===== src/rtl/alu_exec.sv =====
// Execute stage feeding the 10x15 register file write port: single-cycle ALU ops plus
// an optional 15-iteration shift-add multiplier, enabled by defining ALUEXEC_MUL_EN.
module alu_exec #(
  parameter int DW   = 15,
  parameter int NREG = 10,
  parameter int AW   = 4
) (
  input  logic          aluexecCLK,
  input  logic          aluexecRSTN,
  input  logic          aluexecIV,
  output logic          aluexecRDY,
  input  logic [2:0]    aluexecOP,
  input  logic [DW-1:0] aluexecA,
  input  logic [DW-1:0] aluexecB,
  input  logic [AW-1:0] aluexecDST,
  output logic          aluexecWE,
  output logic [AW-1:0] aluexecWA,
  output logic [DW-1:0] aluexecWD,
  output logic          aluexecZ,
  output logic          aluexecC,
  output logic          aluexecERR
);

  localparam logic [2:0] OP_MUL = 3'b111;

  // Returns {flag, result}; the flag lands in the bit just above the result.
  function automatic logic [DW:0] alu_f(input logic [2:0] op, input logic [DW-1:0] a,
                                        input logic [DW-1:0] b);
    logic [2*DW-1:0] sh;
    logic [DW:0]     r;
    r  = '0;
    sh = '0;
    case (op)
      3'b000: r = {1'b0, a} + {1'b0, b};
      3'b001: r = {1'b0, a} - {1'b0, b};
      3'b010: r = {1'b0, a & b};
      3'b011: r = {1'b0, a | b};
      3'b100: r = {1'b0, a ^ b};
      3'b101: begin
        sh = {{DW{1'b0}}, a} << b[3:0];
        r  = {sh[DW], sh[DW-1:0]};
      end
      3'b110: begin
        sh = {a, {DW{1'b0}}} >> b[3:0];
        r  = {sh[DW-1], sh[2*DW-1:DW]};
      end
      default: r = '0;
    endcase
    return r;
  endfunction

  function automatic logic dst_ok(input logic [AW-1:0] d);
    return int'(d) < NREG;
  endfunction

  logic          fire;
  logic          sc_fire;
  logic          sc_ok;
  logic [DW:0]   res_p0;

  assign fire   = aluexecIV && aluexecRDY;
  assign res_p0 = alu_f(aluexecOP, aluexecA, aluexecB);
  assign sc_ok  = dst_ok(aluexecDST) && (aluexecOP != OP_MUL);

`ifdef ALUEXEC_MUL_EN
  typedef enum logic {S_IDLE, S_MUL} state_t;
  state_t          state, state_nxt;
  logic [3:0]      cnt_p1;
  logic [2*DW-1:0] mcd_p1, acc_p1, acc_nxt;
  logic [DW-1:0]   mpl_p1;
  logic [AW-1:0]   dst_p1;
  logic            mul_last;

  assign sc_fire  = fire && (aluexecOP != OP_MUL);
  assign mul_last = (state == S_MUL) && (cnt_p1 == 4'(DW-1));
  assign acc_nxt  = acc_p1 + (mpl_p1[0] ? mcd_p1 : '0);

  always_comb begin
    state_nxt  = state;
    aluexecRDY = 1'b0;
    case (state)
      S_IDLE: begin
        aluexecRDY = 1'b1;
        if (aluexecIV && aluexecOP == OP_MUL) state_nxt = S_MUL;
      end
      S_MUL: if (cnt_p1 == 4'(DW-1)) state_nxt = S_IDLE;
      default: state_nxt = S_IDLE;
    endcase
  end

  always_ff @(posedge aluexecCLK) begin
    if (!aluexecRSTN) begin
      state  <= S_IDLE;
      cnt_p1 <= '0;
    end else begin
      state <= state_nxt;
      if (fire) cnt_p1 <= '0;
      else if (state == S_MUL) cnt_p1 <= cnt_p1 + 4'd1;
    end
  end

  // Multiply datapath: one partial product folded in per cycle, no reset needed.
  always_ff @(posedge aluexecCLK) begin
    if (fire && aluexecOP == OP_MUL) begin
      mcd_p1 <= {{DW{1'b0}}, aluexecA};
      mpl_p1 <= aluexecB;
      acc_p1 <= '0;
      dst_p1 <= aluexecDST;
    end else if (state == S_MUL) begin
      acc_p1 <= acc_nxt;
      mcd_p1 <= mcd_p1 << 1;
      mpl_p1 <= mpl_p1 >> 1;
    end
  end
`else
  assign aluexecRDY = 1'b1;
  assign sc_fire    = fire;
`endif

  // Writeback stage: result, flags and the WE/ERR pulse.
  always_ff @(posedge aluexecCLK) begin
    if (!aluexecRSTN) begin
      aluexecWE  <= 1'b0;
      aluexecERR <= 1'b0;
      aluexecWA  <= '0;
      aluexecWD  <= '0;
      aluexecZ   <= 1'b0;
      aluexecC   <= 1'b0;
    end else begin
      aluexecWE  <= 1'b0;
      aluexecERR <= 1'b0;
      if (sc_fire) begin
        aluexecWA  <= aluexecDST;
        aluexecWD  <= res_p0[DW-1:0];
        aluexecZ   <= (res_p0[DW-1:0] == '0);
        aluexecC   <= res_p0[DW];
        aluexecWE  <= sc_ok;
        aluexecERR <= !sc_ok;
      end
`ifdef ALUEXEC_MUL_EN
      else if (mul_last) begin
        aluexecWA  <= dst_p1;
        aluexecWD  <= acc_nxt[DW-1:0];
        aluexecZ   <= (acc_nxt[DW-1:0] == '0);
        aluexecC   <= |acc_nxt[2*DW-1:DW];
        aluexecWE  <= dst_ok(dst_p1);
        aluexecERR <= !dst_ok(dst_p1);
      end
`endif
    end
  end

endmodule

===== config.mk =====
export PLATFORM = asap7
export DESIGN_NAME = alu_exec
export DESIGN_NICKNAME = d
export VERILOG_FILES = /design/src/rtl/alu_exec.sv
export SDC_FILE = /design/constraint.sdc
export NUM_CORES = 1
export LEC_CHECK = 0
export ABC_AREA = 1
export BUFFER_PORTS_ARGS = -buffer_cell BUFx4_ASAP7_75t_R
export CAP_MARGIN = 20
export CORE_ASPECT_RATIO = 1.25
export CORE_MARGIN = 1
export CORE_UTILIZATION = 42
export CORNER = WC
export DETAILED_ROUTE_END_ITERATION = 7
export HOLD_SLACK_MARGIN = 5.0
export SLEW_MARGIN = 40
export SYNTH_ARGS = -nofsm -noshare
export SYNTH_HDL_FRONTEND = slang
export SYNTH_SLANG_ARGS = --single-unit

===== constraint.sdc =====
# times in ps, capacitances in fF
create_clock -name aluexecCLK -period 1239 [get_ports aluexecCLK]
set_clock_uncertainty 20 [all_clocks]
set_input_delay 123.9 -clock aluexecCLK [delete_from_list [all_inputs] [get_ports aluexecCLK]]
set_output_delay 123.9 -clock aluexecCLK [all_outputs]
set_load 3 [all_outputs]

==> metrics.md <==
| Metric | Value |
|---|---|
| DR WL/cell | `2.18 um` |
| PD cells | `1060 mW/mm^2` |
| Post-route cell area | `82.3 sq um` |
| WS Path Type | `in2reg` |
| Commonest non-fill, non-tap cell in the layout | `NAND2x1` |
| Yosys reg bits | `23` |
| Synth cell types | `38` |
| Clock-pin slew on the worst setup and hold paths | `37 ps` |
| Placed Instances | `885` |
| Dpl cell area | `81.5 sq um` |
| Most common flop cell mapped by yosys | `DFFHQNx1` |
| Post-route DRC | `0` |
| M4 wire length | `140 um` |
| Fraction of registers with async set/reset | `0` |
| Worst R2R Path Depth | `3` |
| Setup crit end kind | `flop` |
| Die area | `237 sq um` |
| Synthesized area per cell | `0.0999 sq um` |
| RePlAce Congestion | `0.623` |
| WP data required | `1290 ps` |
| Resized cells post-CTS | `0` |
| Max Cap Violations | `0` |
| Ports | `64` |
| Grt ovf | `0` |
| Final Hold Viols | `0` |
| F_max | `1280 MHz` |
| PortBufs | `62` |
| Total track usage | `0.101` |
| Vias in the first global route | `6,018` |
| Share of layout cells above drive strength 1 | `0.238` |
| Layout Cells excl Fill | `891` |
| Initial drt markers | `167` |
| Setup_tns | `0 ps` |
| Post-DP HPWL | `1670 um` |
| Vias | `6,263` |
| Slowest CP cell | `FAx1` |
| Pre-antenna DRT Iters | `3` |
| Area grow syn2layout | `9.17%` |
| CTS max path bufs | `2` |
| Largest net degree at the start of global routing | `37` |
| Tmin final | `781 ps` |
| Slew headroom | `0.453` |
| H-tree levels | `1` |
| WHS Path Cells | `2` |
| Leak | `906 nW` |
| Final Max Tran Viols | `0` |
| Diodes inserted | `0` |
| Startpoint Class | `input pin` |
| Total Wirelength | `1940 um` |
| Site row count | `55` |
| CTS tree | `done` |
| Status | `finished, final reports clean` |
| Worst Path Arrival | `832 ps` |
| Setup Buffers After CTS | `0` |
| Synthesized area | `75.3 sq um` |
| Die height | `17.0 um` |
| Period utilization | `0.631` |
| Std-Cell Core Area | `177 sq um` |
| Root buf cell | `BUFx4` |
| Final Setup Violations | `0` |
| Worst-skew pair later-pin latency | `76 ps` |
| Seq/Total Area, Yosys | `0.0890` |
| Die W | `14.0 um` |
| Hold Path Class | `in2reg` |
| Post-layout nets | `823` |
| M3 wire len | `1030 um` |
| Drt via density | `7.03` |
| CTS buffer count | `3` |
| Most frequent cells in the layout | `NAND2x1 (113), INVx1 (96), AOI21x1 (80)` |
| Clk sinks | `23` |
| RSZ-0062 raised after global routing | `false` |
| First-pass GRT wire length | `3070 um` |
| Starting Density | `0.425` |
| Crit-path max FO | `12` |
| Critical Path Max Stage Delay | `113 ps` |
| Warnings from Yosys | `1` |
| DRT M2 WL | `696 um` |
| Syn Nets | `795` |
| Slew @ Worst Pin | `175 ps` |
| CP cell instances | `BUFx4 > NOR2x2 > NAND2x2 > BUFx6f > OAI21x1 > FAx1 > AOI21x1 > OA21x2 > NAND3x1 > NOR3x1 > NAND2x1 > NOR2x1 > NAND2x1 > NOR2x1 > NAND2x1 > NOR2x1 > NAND3x1 > NOR2x1 > NAND2x1 > AOI21x1` |
| Cts hold-fix bufs | `0` |
| Peak supply drop | `0.000407 V` |
| Antenna Nets Post-Route | `0` |
| Mapped Cells | `754` |
==> state kept, by name (all words and copies together) (netlist names) <==
signal and count:
aluexecWA 4, aluexecERR 1, aluexecZ 1, aluexecC 1, aluexecWE 1, aluexecWD 15
==> worst max-delay path: cells and delay by family <==
family,cells,cell delay [ps]
adder cells (fa/ha/maj),1,113
buffers and inverters,2,95
AO/OA/AOI/OAI,4,114
AND/OR/NAND/NOR,13,381
==> report_power, final <==
| group | internal, W | switching, W |
|---|---|---|
| sequential | 0.0000187 | 0.000000481 |
| clock | 0.00000607 | 0.00000512 |
| combinational | 0.0000223 | 0.0000339 |
| total | 0.0000471 | 0.0000395 |
==> cell families after synthesis <==
kind of cell,share of synthesized area
AND/OR/NAND/NOR,0.380
AO/OA/AOI/OAI,0.376
buffers and inverters,0.118
flip-flops,0.0890
XOR/XNOR,0.0283
adder cells (fa/ha/maj),0.00793
other,0.000580
==> cell type report <==
| type | count | area, sq um |
|---|---|---|
| well taps | 110 | 3.21 |
| repair buffers | 72 | 7.32 |
| multi-input cells | 576 | 59.7 |
| clock buffers | 4 | 0.510 |
| flip-flops and latches | 23 | 6.71 |
| fillers | 1038 | 95.0 |
| tie cells | 1 | 0.0437 |
| inverters | 105 | 4.75 |
==> cells in the mapped netlist, drive strengths merged, types with 2 or more instances <==
| master | instances | area share |
|---|---|---|
| AND2 | 32 | 0.037 |
| AND3 | 22 | 0.026 |
| AO21 | 65 | 0.075 |
| AO22 | 5 | 0.0087 |
| AOI21 | 80 | 0.12 |
| AOI22 | 8 | 0.015 |
| BUF | 49 | 0.056 |
| DFFHQN | 23 | 0.089 |
| INV | 105 | 0.062 |
| MAJ | 3 | 0.0052 |
| NAND2 | 119 | 0.14 |
| NAND3 | 16 | 0.034 |
| NOR2 | 83 | 0.10 |
| NOR3 | 8 | 0.017 |
| OA21 | 35 | 0.047 |
| OA211 | 5 | 0.0077 |
| OAI21 | 59 | 0.091 |
| OR2 | 4 | 0.0046 |
| OR3 | 10 | 0.012 |
| OR4 | 2 | 0.0027 |
| XOR2 | 12 | 0.026 |
==> per-layer routing <==
layer,vias up,share of wire,global-route usage
M1,2505,-,-
M2,3397,0.36,0.211
M3,324,0.53,0.232
M4,37,0.072,0.0141
M5,0,0.036,0.0249
M6,0,0,0
M7,-,0,0
==> stage by stage <==
stage | total power (W) | utilization | hold WS, ps | setup WS (ps)
finish | 0.0000874 | 0.464 | 71.3 | 458
global route | 0.0000908 | 0.464 | 69.3 | 427
CTS | 0.0000874 | 0.463 | 71.2 | 424
detailed placement | 0.0000767 | 0.460 | 79.0 | 343
global placement | 0.0000759 | 0.455 | 78.1 | 349
floorplan | 0.0000670 | - | 75.4 | 491
==> final timing paths <==
check | from | end | slack [ps]
setup / recovery | aluexecOP[2] | aluexecZ | 458
hold / removal | aluexecDST[0] | aluexecWA[0] | 71
setup reg to reg | aluexecWD[4] | aluexecWD[4] | 1037
hold reg to reg | aluexecZ | aluexecZ | 78
Power figures use the tool's default switching activity.
